### config.mk
export PLATFORM = asap7
export DESIGN_NAME = serial_adder_stream
export DESIGN_NICKNAME = d
export VERILOG_FILES = /design/src/rtl/serial_adder_stream.sv
export SDC_FILE = /design/constraint.sdc
export NUM_CORES = 1
export LEC_CHECK = 0
export BUFFER_PORTS_ARGS = -buffer_cell BUFx2_ASAP7_75t_R
export CAP_MARGIN = 20
export CORE_ASPECT_RATIO = 1.2
export CORE_MARGIN = 1
export CORE_UTILIZATION = 45
export CORNER = TC
export DETAILED_ROUTE_END_ITERATION = 10
export MAX_ROUTING_LAYER = M5
export PLACE_DENSITY = 0.7
export SLEW_MARGIN = 30
export SYNTH_ARGS = -nofsm -noshare
export SYNTH_HDL_FRONTEND = slang
export SYNTH_SLANG_ARGS = --single-unit
### constraint.sdc
# times in ps, capacitances in fF
create_clock -name clk -period 210 [get_ports clk]
set_input_delay 10.5 -clock clk [delete_from_list [all_inputs] [get_ports clk]]
set_output_delay 10.5 -clock clk [all_outputs]
set_load 2 [all_outputs]
### src/rtl/serial_adder_stream.sv
// Digit-serial adder/subtractor: WIDTH-bit operands consumed DIGIT bits per clock,
// LSB digit first, through one DIGIT-bit adder slice and a registered carry.
module serial_adder_stream #(
    parameter int WIDTH = 8,
    parameter int DIGIT = 1
) (
    input  logic             clk,
    input  logic             rst_n,
    input  logic             in_valid,
    output logic             in_ready,
    input  logic [WIDTH-1:0] a,
    input  logic [WIDTH-1:0] b,
    input  logic             carry_in,
    input  logic             sub,
    output logic             out_valid,
    input  logic             out_ready,
    output logic [WIDTH-1:0] sum,
    output logic             carry_out,
    output logic             overflow
);

    localparam int STEPS = WIDTH / DIGIT;
    localparam int CW    = (STEPS > 1) ? $clog2(STEPS) : 1;
    localparam logic [CW-1:0] LAST = CW'(STEPS - 1);

    typedef enum logic [1:0] {IDLE, RUN, DONE} state_t;

    state_t           r_state;
    state_t           w_next;
    logic [WIDTH-1:0] r_a;
    logic [WIDTH-1:0] r_b;
    logic [WIDTH-1:0] r_res;
    logic             r_c;
    logic [CW-1:0]    r_cnt;
    logic             r_a_msb;
    logic             r_b_msb;

    logic [WIDTH-1:0] w_bp;
    logic [DIGIT:0]   w_dsum;
    logic [WIDTH-1:0] w_res_shift;

    // Subtraction is a + ~b + 1; the borrow-in folds into the initial carry.
    assign w_bp   = sub ? ~b : b;
    assign w_dsum = {1'b0, r_a[DIGIT-1:0]} + {1'b0, r_b[DIGIT-1:0]} + {{DIGIT{1'b0}}, r_c};
    assign w_res_shift = WIDTH'({w_dsum[DIGIT-1:0], r_res} >> DIGIT);

    always_ff @(posedge clk) begin
        if (!rst_n) r_state <= IDLE;
        else        r_state <= w_next;
    end

    always_comb begin
        w_next = r_state;
        case (r_state)
            IDLE:    if (in_valid)         w_next = RUN;
            RUN:     if (r_cnt == LAST)    w_next = DONE;
            DONE:    if (out_ready)        w_next = IDLE;
            default:                       w_next = IDLE;
        endcase
    end

    always_ff @(posedge clk) begin
        if (!rst_n) begin
            r_a     <= '0;
            r_b     <= '0;
            r_res   <= '0;
            r_c     <= 1'b0;
            r_cnt   <= '0;
            r_a_msb <= 1'b0;
            r_b_msb <= 1'b0;
        end else begin
            case (r_state)
                IDLE: if (in_valid) begin
                    r_a     <= a;
                    r_b     <= w_bp;
                    r_c     <= sub ^ carry_in;
                    r_a_msb <= a[WIDTH-1];
                    r_b_msb <= w_bp[WIDTH-1];
                    r_cnt   <= '0;
                end
                RUN: begin
                    r_a   <= r_a >> DIGIT;
                    r_b   <= r_b >> DIGIT;
                    r_c   <= w_dsum[DIGIT];
                    r_res <= w_res_shift;
                    r_cnt <= r_cnt + CW'(1);
                end
                default: ;
            endcase
        end
    end

    assign in_ready  = (r_state == IDLE);
    assign out_valid = (r_state == DONE);
    assign sum       = r_res;
    assign carry_out = r_c;
    // Like-signed operands producing an opposite-signed result.
    assign overflow  = (r_a_msb == r_b_msb) && (r_res[WIDTH-1] != r_a_msb);

endmodule
==> impl_metrics.env, run 1 <==
export IMPL_finalClockSkew_ps=3.938
export IMPL_grt_max_degree=19
export IMPL_rows=28
export IMPL_worstMarginPinSlew_ps=63.68
export IMPL_syn_inst=173
export IMPL_wl_per_cell_um=1.495
export IMPL_synth_ff_type="DFFHQNx1"
export IMPL_cpMostUsedCell="BUFx3"
export IMPL_grt_pass1_wl_um=660
export IMPL_avgSynthCellArea_um2=0.1311
export IMPL_status="finished, violations left"
export IMPL_multiInputGateArea_um2=11.10
export IMPL_drtIter0Drc=59
export IMPL_gp_congestion=0.5699
export IMPL_path_max_fanout=9
export IMPL_slew_viol_final=0
export IMPL_max_cap_violations=0
export IMPL_gr_usage_m3=0.1144
export IMPL_yosys_top_cells_area="DFFHQNx1, OA211x2, AO21x1, XOR2x2, AO222x2"
export IMPL_synth_largest_area_cell="DFFHQNx1"
export IMPL_synth_async_reset_ratio=0
export IMPL_synthDistinctLibCells=24
export IMPL_finalHoldViolCount=0
export IMPL_cts_inserted_buffers=5
export IMPL_crit_arrival_ps=251
export IMPL_yosysMostFrequentCell="DFFHQNx1"
export IMPL_startpoint_type="register"
export IMPL_relSlewSlack=0.8010
export IMPL_fin_hold_ws_ps=1.869
export IMPL_areaGrowthSynthToFinish_pct=23.41
export IMPL_endpoint_kind="register"
export IMPL_yosysTopAreaCellShare=0.4116
export IMPL_fmax_mhz=4715
export IMPL_drcViolationCount=0
export IMPL_criticalPathCategory="register to register"
export IMPL_via_per_inst=6.025
export IMPL_holdCritPathClass="input port to register"
export IMPL_min_period_over_period=1.010
export IMPL_finalSetupViolCount=5
export IMPL_crit_path_top_delay_cell="DFFHQNx1"
export IMPL_cp_top_family="flip-flops"
export IMPL_ir_drop_v=0.002943
export IMPL_dpl_hpwl_um=309.9
export IMPL_cts_sinks=32
export IMPL_dr_pass1_iters=2
export IMPL_place_port_buffers=33
export IMPL_path_cells="BUFx3 -> NAND2x1 -> BUFx3 -> OA211x2"
export IMPL_path_clk_slew_ps=29
export IMPL_synth_warnings=1
export IMPL_finalPower_w=0.0004052
export IMPL_failed_checks="setup timing"
export IMPL_register_area_um2=9.331
export IMPL_synth_commonest_cells="DFFHQNx1, INVx1, AO21x1"
export IMPL_grt_total_usage=0.08200
export IMPL_dpl_cell_area_um2=26.52
export IMPL_cpPeakStageDelay_ps=70
export IMPL_cp_num_buf_inv=2
export IMPL_die_y_um=9.775
export IMPL_cts_tree="done"
export IMPL_initial_core_util=0.4667
export IMPL_ant_nets=0
export IMPL_grt_util_m4=0.02279
export IMPL_leakagePower_nw=24.16
export IMPL_core_area_um2=48.58
export IMPL_cp_required_ps=249
export IMPL_fill_cells=246
export IMPL_use_m2=0.1363
export IMPL_final_area_um2=27.98
export IMPL_min_period_ps=212.1
export IMPL_netlist_area_um2=22.67
export IMPL_ys_seq_area_frac=0.4116
export IMPL_busiest_layer="M2"
export IMPL_num_vias=1657
export IMPL_htreeDepth=2
export IMPL_die_area_um2=82.88
export IMPL_cts_max_path_buffers=2
export IMPL_layout_setup_ws_ps=-2.099
export IMPL_grt_setup_unrepaired="yes"
export IMPL_antenna_cells=0
export IMPL_wl_um=411
export IMPL_clk_latency_ps=51
export IMPL_fin_nets=241
export IMPL_io_pins=34
export IMPL_ys_ff_latch=32
export IMPL_die_w_um=8.479
export IMPL_cts_root_buffer="BUFx2"
export IMPL_layout_drive_gt1_share=0.5342
export IMPL_overflow=0
export IMPL_grt_pass1_vias=1537
export IMPL_syn_num_nets=196
export IMPL_powerDensity_mw_per_mm2=14480
[layout make-up]
cell class,count,area share
Multi-Input combinational cell,99,0.3966
Timing Repair Buffer,49,0.1397
Clock buffer,8,0.02241
Tap cell,56,0.05836
Sequential cell,32,0.3335
Inverter,31,0.04950
[timing repair]
action | 4_1_cts | 5_1_grt
endpoints found under the hold margin | 2 | 0
setup buffers | 0 | 5
gates resized for setup | 0 | 5
setup endpoints to repair | 3 | 18
pin swaps | 0 | 1
gates cloned | 0 | 0
hold buffers | 3 | 0
[cells by family after synthesis]
group	after synthesis	synth area share
AO/OA/AOI/OAI	51	0.2559
buffers and inverters	42	0.1048
AND/OR/NAND/NOR	38	0.1550
flip-flops	32	0.4116
XOR/XNOR	9	0.06367
adder cells (fa/ha/maj)	1	0.009003
[sequential cells by signal (all words and copies together) (netlist names)]
register	count
r_a	8
r_b	8
sum	8
r_cnt	3
r_state	2
carry_out	1
r_a_msb	1
r_b_msb	1
[cells in the final DEF (no fill, tap or decap), types with 2 or more instances in the layout]
cell type | synthesis | layout
AND2x2 | 15 | 13
AND2x4 | 1 | 3
AND3x1 | 4 | 3
AO21x1 | 19 | 19
AO222x2 | 8 | 8
BUFx2 | 5 | 43
BUFx3 | 4 | 10
BUFx4f | 0 | 2
BUFx6f | 2 | 2
DFFHQNx1 | 32 | 32
INVx1 | 30 | 29
INVx2 | 1 | 2
NAND2x1 | 9 | 9
NOR2x1 | 4 | 4
OA211x2 | 15 | 15
OA21x2 | 6 | 6
OR3x1 | 2 | 2
XOR2x2 | 9 | 9
[power breakdown]
part	switching [W]	internal, W	total, W
sequential	0.00000694	0.000198	0.000205
clock	0.0000578	0.0000420	0.0000999
combinational	0.0000438	0.0000563	0.000100
total	0.000109	0.000297	0.000405
[per-layer routing]
layer,wire [um],vias to the layer above
M1,-,666
M2,153,883
M3,196,80
M4,31,28
M5,29,0
M6,0,0
M7,0,-
[worst paths after layout]
check / slack, ps / end / cells past startpoint / start
worst min-delay path: 2 / r_cnt[1] / 2 / rst_n
worst max register to register: -2 / sum[4] / 4 / r_state[1]
worst min register to register: 69 / r_b[1] / 2 / r_b[2]
worst max-delay path: -2 / sum[4] / 4 / r_state[1]
[per-stage QoR]
stage | utilization | instances | worst slack [ps] | setup TNS [ps]
6_report | 0.5759 | 275 | -2.099 | -5.055
5_1_grt | 0.5759 | 275 | -8.982 | -79.18
4_1_cts | 0.5633 | 270 | -1.728 | -3.013
3_5_place_dp | 0.5459 | 259 | -0.8985 | -1.963
3_3_place_gp | 0.5459 | 259 | 3.666 | 0
2_1_floorplan | - | 173 | 10.28 | 0
Power figures use the tool's default switching activity.
==> inputs of run 2 (changes only) <==
--- a/config.mk
+++ b/config.mk
@@ -5,15 +5,18 @@
 export SDC_FILE = /design/constraint.sdc
 export NUM_CORES = 1
 export LEC_CHECK = 0
+export ABC_CLOCK_PERIOD_IN_PS = 210
 export BUFFER_PORTS_ARGS = -buffer_cell BUFx2_ASAP7_75t_R
 export CAP_MARGIN = 20
+export CELL_PAD_IN_SITES_DETAIL_PLACEMENT = 2
+export CELL_PAD_IN_SITES_GLOBAL_PLACEMENT = 2
 export CORE_ASPECT_RATIO = 1.2
 export CORE_MARGIN = 1
-export CORE_UTILIZATION = 45
+export CORE_UTILIZATION = 35
 export CORNER = TC
 export DETAILED_ROUTE_END_ITERATION = 10
 export MAX_ROUTING_LAYER = M5
-export PLACE_DENSITY = 0.7
+export PLACE_DENSITY = 0.81
 export SLEW_MARGIN = 30
 export SYNTH_ARGS = -nofsm -noshare
 export SYNTH_HDL_FRONTEND = slang
==> run 2 against run 1 <==
The flow now finishes without violations. Combinational power hardly changed. Core utilization down 13 points. Final area increased by 0.36%. Total power shrank 4.5%. Hold slack improved by 0.92 ps. Global-route usage down 0.056 points. Sequential power about the same. Clock-buffer cell count fell by 3. Sequential share of layout area down 0.069 points. Critical endpoint is now r_a[3]. Largest power group unchanged. Highest routed layer unchanged.
==> impl_metrics.env, run 2 (synthesis results as in run 1) <==
export IMPL_ant_nets=0
export IMPL_grt_max_degree=21
export IMPL_startpoint_type="register"
export IMPL_die_y_um=10.82
export IMPL_final_cells=280
export IMPL_io_pins=34
export IMPL_holdCritPathClass="input port to register"
export IMPL_powerDensity_mw_per_mm2=13780
export IMPL_overflow=0
export IMPL_dpl_cell_area_um2=26.58
export IMPL_path_max_fanout=11
export IMPL_cts_inserted_buffers=5
export IMPL_r2r_start="r_state[1]"
export IMPL_final_common_cell="BUFx2"
export IMPL_min_period_ps=204.4
export IMPL_cts_root_buffer="BUFx2"
export IMPL_drcViolationCount=0
export IMPL_ir_drop_v=0.002468
export IMPL_wl_m3_um=254
export IMPL_status="finished clean"
export IMPL_rows=32
export IMPL_leakagePower_nw=24.27
export IMPL_initial_core_util=0.3600
export IMPL_die_w_um=9.347
export IMPL_cp_required_ps=252
export IMPL_relSlewSlack=0.7413
export IMPL_areaGrowthSynthToFinish_pct=23.86
export IMPL_setup_worst_path_end="r_a[3]"
export IMPL_num_vias=1594
export IMPL_core_area_um2=62.99
export IMPL_r2r_end="r_a[3]"
export IMPL_clk_latency_ps=50
export IMPL_wl_per_cell_um=1.718
export IMPL_fin_nets=241
export IMPL_criticalPathCategory="register to register"
export IMPL_grt_setup_unrepaired="yes"
export IMPL_grt_pass1_wl_um=782
export IMPL_placed_cells=265
export IMPL_grt_pass1_vias=1739
export IMPL_worstMarginPinSlew_ps=82.79
export IMPL_wirelength_m2_um=187
export IMPL_fmax_mhz=4894
export IMPL_final_cell_mix="BUFx2, DFFHQNx1, INVx1, AO21x1, OA211x2"
export IMPL_place_port_buffers=33
export IMPL_finalClockSkew_ps=3.514
export IMPL_htreeDepth=2
export IMPL_final_area_um2=28.08
export IMPL_gp_congestion=0.5487
export IMPL_cts_sinks=32
export IMPL_max_cap_violations=0
export IMPL_m4RoutedLength_um=21
export IMPL_wl_um=481
export IMPL_antenna_cells=0
export IMPL_endpoint_kind="register"
export IMPL_finalSetupViolCount=0
export IMPL_dr_pass1_iters=3
export IMPL_via_per_inst=5.693
export IMPL_startpoint="r_state[1]"
export IMPL_cts_tree="done"
export IMPL_fill_cells=422
export IMPL_reg2reg_slack_ps=6
export IMPL_cts_max_path_buffers=2
export IMPL_path_clk_slew_ps=27
export IMPL_crit_arrival_ps=246
export IMPL_die_area_um2=101.1
export IMPL_r2r_cells=4
export IMPL_slew_viol_final=0
export IMPL_min_period_over_period=0.9731
export IMPL_grt_total_usage=0.08144
export IMPL_drtIter0Drc=38
export IMPL_finalPower_w=0.0003870
export IMPL_finalHoldViolCount=0
export IMPL_layout_drive_gt1_share=0.5324
export IMPL_dpl_hpwl_um=364.2
## run 2: changes by cell type in the layout (fill, tap and decap cells not counted), sizes merged
cell / change
BUF: -3
## run 2: repair_timing
action                                  4_1_cts  5_1_grt
hold buffers                                  2        1
endpoints found under the setup margin       23       15
gates cloned                                  0        1
setup buffers                                 3        3
endpoints found under the hold margin         1        1
resized for setup                             1        9
## run 2: report_power, final
part / internal, W / switching [W] / leakage [nW] / total [W]
clock: 0.0000245 / 0.0000545 / 0.341 / 0.0000790
sequential: 0.000198 / 0.00000699 / 7.24 / 0.000205
combinational: 0.0000576 / 0.0000450 / 16.7 / 0.000103
total: 0.000280 / 0.000106 / 24.3 / 0.000387
## run 2: critical path, cell delays in order (launching register included)
cell and delay [ps]:
DFFHQNx2 66, BUFx6f 26, NAND2x1 41, AND2x2 34, OA211x2 26
## run 2: metrics by stage
stage	worst slack [ps]	utilization	setup TNS, ps	hold WS [ps]
after global routing	-1.263	0.4458	-3.766	1.277
after global placement	-2.489	0.4220	-26.47	41.38
after detailed placement	-10.58	0.4220	-166.7	40.73
after floorplan	10.28	-	0	22.87
final	5.649	0.4458	0	2.793
after CTS	0.2731	0.4354	0	0.8255
## run 2: cell type report
class                   count  area, um^2  share of cell area
multi-input cells          99       11.04              0.3930
flip-flops and latches     32       9.346              0.3328
inverters                  31       1.385             0.04932
clock buffers               5      0.3645             0.01298
repair buffers             49       4.082              0.1454
well taps                  64       1.866             0.06646
## run 2: per-layer routing
metal	share of wire	vias up	track usage
M6	0	0	-
M4	0.044	17	0.02390
M7	0	-	-
M1	-	663	-
M5	0.035	0	0.02295
M3	0.53	51	0.1381
M2	0.39	863	0.1175
## run 2: worst min path at each step
| stage | endpoint | cells after the start | start |
|---|---|---|---|
| finish | r_state[1] | 3 | rst_n |
| CTS | r_state[1] | 3 | rst_n |
| global placement | r_state[1] | 3 | out_ready |
| global route | r_a_msb | 2 | rst_n |
| detailed placement | r_state[1] | 3 | out_ready |
| floorplan | r_state[1] | 2 | out_ready |
==> inputs of run 3 (changes only) <==
--- a/config.mk
+++ b/config.mk
@@ -10,7 +10,7 @@
 export CAP_MARGIN = 20
 export CELL_PAD_IN_SITES_DETAIL_PLACEMENT = 2
 export CELL_PAD_IN_SITES_GLOBAL_PLACEMENT = 2
-export CORE_ASPECT_RATIO = 1.2
+export CORE_ASPECT_RATIO = 0.7
 export CORE_MARGIN = 1
 export CORE_UTILIZATION = 35
 export CORNER = TC
==> run 3 against run 2 <==
Cell count decreased by 3.6%. Critical path depth stayed put. Clock-buffer cell count grew 2. Global-route usage decreased by 0.17 points. Largest cell class unchanged.
==> impl_metrics.env, run 3 (synthesis results as in run 1) <==
export IMPL_status="finished clean"
export IMPL_via_per_inst=6.059
export IMPL_antenna_cells=0
export IMPL_drtIter0Drc=54
export IMPL_cts_sinks=32
export IMPL_die_y_um=8.733
export IMPL_path_max_fanout=10
export IMPL_grt_pass1_vias=1656
export IMPL_setup_tns_ps=0
export IMPL_finalHoldViolCount=0
export IMPL_dpl_hpwl_um=375.8
export IMPL_cp_top_family="buffers and inverters"
export IMPL_endpoint_kind="output pin"
export IMPL_rows=24
export IMPL_max_cap_violations=0
export IMPL_htreeDepth=2
export IMPL_dr_pass1_iters=4
export IMPL_grt_max_degree=17
export IMPL_gp_congestion=0.5495
export IMPL_powerDensity_mw_per_mm2=14790
export IMPL_cp_num_buf_inv=3
export IMPL_cts_tree="done"
export IMPL_final_cell_mix="BUFx2, DFFHQNx1, INVx1, AO21x1, OA211x2"
export IMPL_wl_um=503
export IMPL_drcViolationCount=0
export IMPL_criticalPathCategory="register to output pin"
export IMPL_cp_required_ps=200
export IMPL_fmax_mhz=4808
export IMPL_grt_total_usage=0.07976
export IMPL_worstMarginPinSlew_ps=62.43
export IMPL_finalPower_w=0.0004184
export IMPL_cts_max_path_buffers=2
export IMPL_num_vias=1636
export IMPL_cts_inserted_buffers=5
export IMPL_slew_viol_final=0
export IMPL_finalClockSkew_ps=4.593
export IMPL_ir_drop_v=0.003078
export IMPL_path_cells="INVx2 -> BUFx6f -> NOR2x1 -> BUFx3"
export IMPL_fin_util=0.4567
export IMPL_crit_arrival_ps=197
export IMPL_crit_path_top_delay_cell="DFFHQNx1"
export IMPL_clk_latency_ps=52
export IMPL_min_period_ps=208.0
export IMPL_holdCritPathClass="input port to register"
export IMPL_initial_core_util=0.3661
export IMPL_fin_nets=245
export IMPL_startpoint_type="register"
export IMPL_layout_drive_gt1_share=0.5405
export IMPL_die_area_um2=101.5
export IMPL_finalSetupViolCount=0
export IMPL_final_common_cell="BUFx2"
export IMPL_io_pins=34
export IMPL_min_period_over_period=0.9904
export IMPL_grt_pass1_wl_um=788
export IMPL_wl_per_cell_um=1.863
export IMPL_path_clk_slew_ps=31
export IMPL_place_port_buffers=33
export IMPL_ant_nets=0
export IMPL_areaGrowthSynthToFinish_pct=24.76
export IMPL_leakagePower_nw=25.23
export IMPL_overflow=0
export IMPL_cts_root_buffer="BUFx2"
export IMPL_cpPeakStageDelay_ps=61
export IMPL_die_w_um=11.62
export IMPL_fin_hold_ws_ps=4.899
export IMPL_grt_setup_unrepaired="yes"
export IMPL_relSlewSlack=0.8049
export IMPL_core_area_um2=61.94
-- run 3: cell count changes in the layout (fill, tap and decap cells not counted) --
cell	before	now
BUFx2	39	41
DFFHQNx1	31	32
BUFx6f	5	4
AND3x1	3	4
AND2x4	2	3
DFFHQNx2	1	0
BUFx3	10	13
NAND2x2	0	1
NAND2x1	9	8
BUFx10	0	1
AND3x2	1	0
AND2x2	14	13
BUFx4f	0	1
-- run 3: worst paths after layout --
| kind | to | from | slack (ps) | depth (start not counted) |
|---|---|---|---|---|
| setup / recovery | out_valid | r_state[0] | 2 | 4 |
| hold / removal | r_a[2] | a[2] | 5 | 3 |
| setup reg to reg | r_a[4] | r_state[0] | 4 | 5 |
| hold reg to reg | r_b[1] | r_b[2] | 71 | 2 |
-- run 3: power breakdown --
group,switching (W),internal [W],total [W]
combinational,0.0000462,0.0000593,0.000105
clock,0.0000589,0.0000487,0.000108
sequential,0.00000704,0.000198,0.000205
-- run 3: repair_timing --
action,4_1_cts,5_1_grt
setup buffers,2,4
endpoints found under the hold margin,2,1
setup endpoints to repair,7,15
resized for setup,1,8
hold buffers,3,1
-- run 3: layout make-up --
cell class	instances	area, um^2
Sequential cell	32	9.331
Multi-Input combinational cell	99	11.14
Fill cell	388	33.65
Inverter	31	1.385
Timing Repair Buffer	53	4.389
Tap cell	48	1.400
Clock buffer	7	0.6415
-- run 3: worst register-to-register path, stage delays in order, from the launching register on --
cell and delay, ps:
DFFHQNx1 62, INVx2 22, OAI21x1 27, BUFx4f 34
AO21x1 24, OA211x2 25
-- run 3: routing by layer --
| metal | routed length [um] | vias to the layer above | global-route usage |
|---|---|---|---|
| M7 | 0 | - | - |
| M6 | 0 | 0 | - |
| M5 | 29 | 0 | 0.02944 |
| M4 | 25 | 38 | 0.02240 |
| M3 | 228 | 56 | 0.1110 |
| M2 | 219 | 869 | 0.1387 |
| M1 | - | 673 | - |
-- run 3: through the flow --
step | std cells | instance area (um^2) | setup WS (ps)
floorplan | 173 | 22.67 | 10.28
global placement | 253 | 26.46 | 3.784
detailed placement | 253 | 26.46 | -2.674
CTS | 265 | 27.53 | -2.282
global route | 270 | 28.29 | -7.150
finish | 270 | 28.29 | 2.011
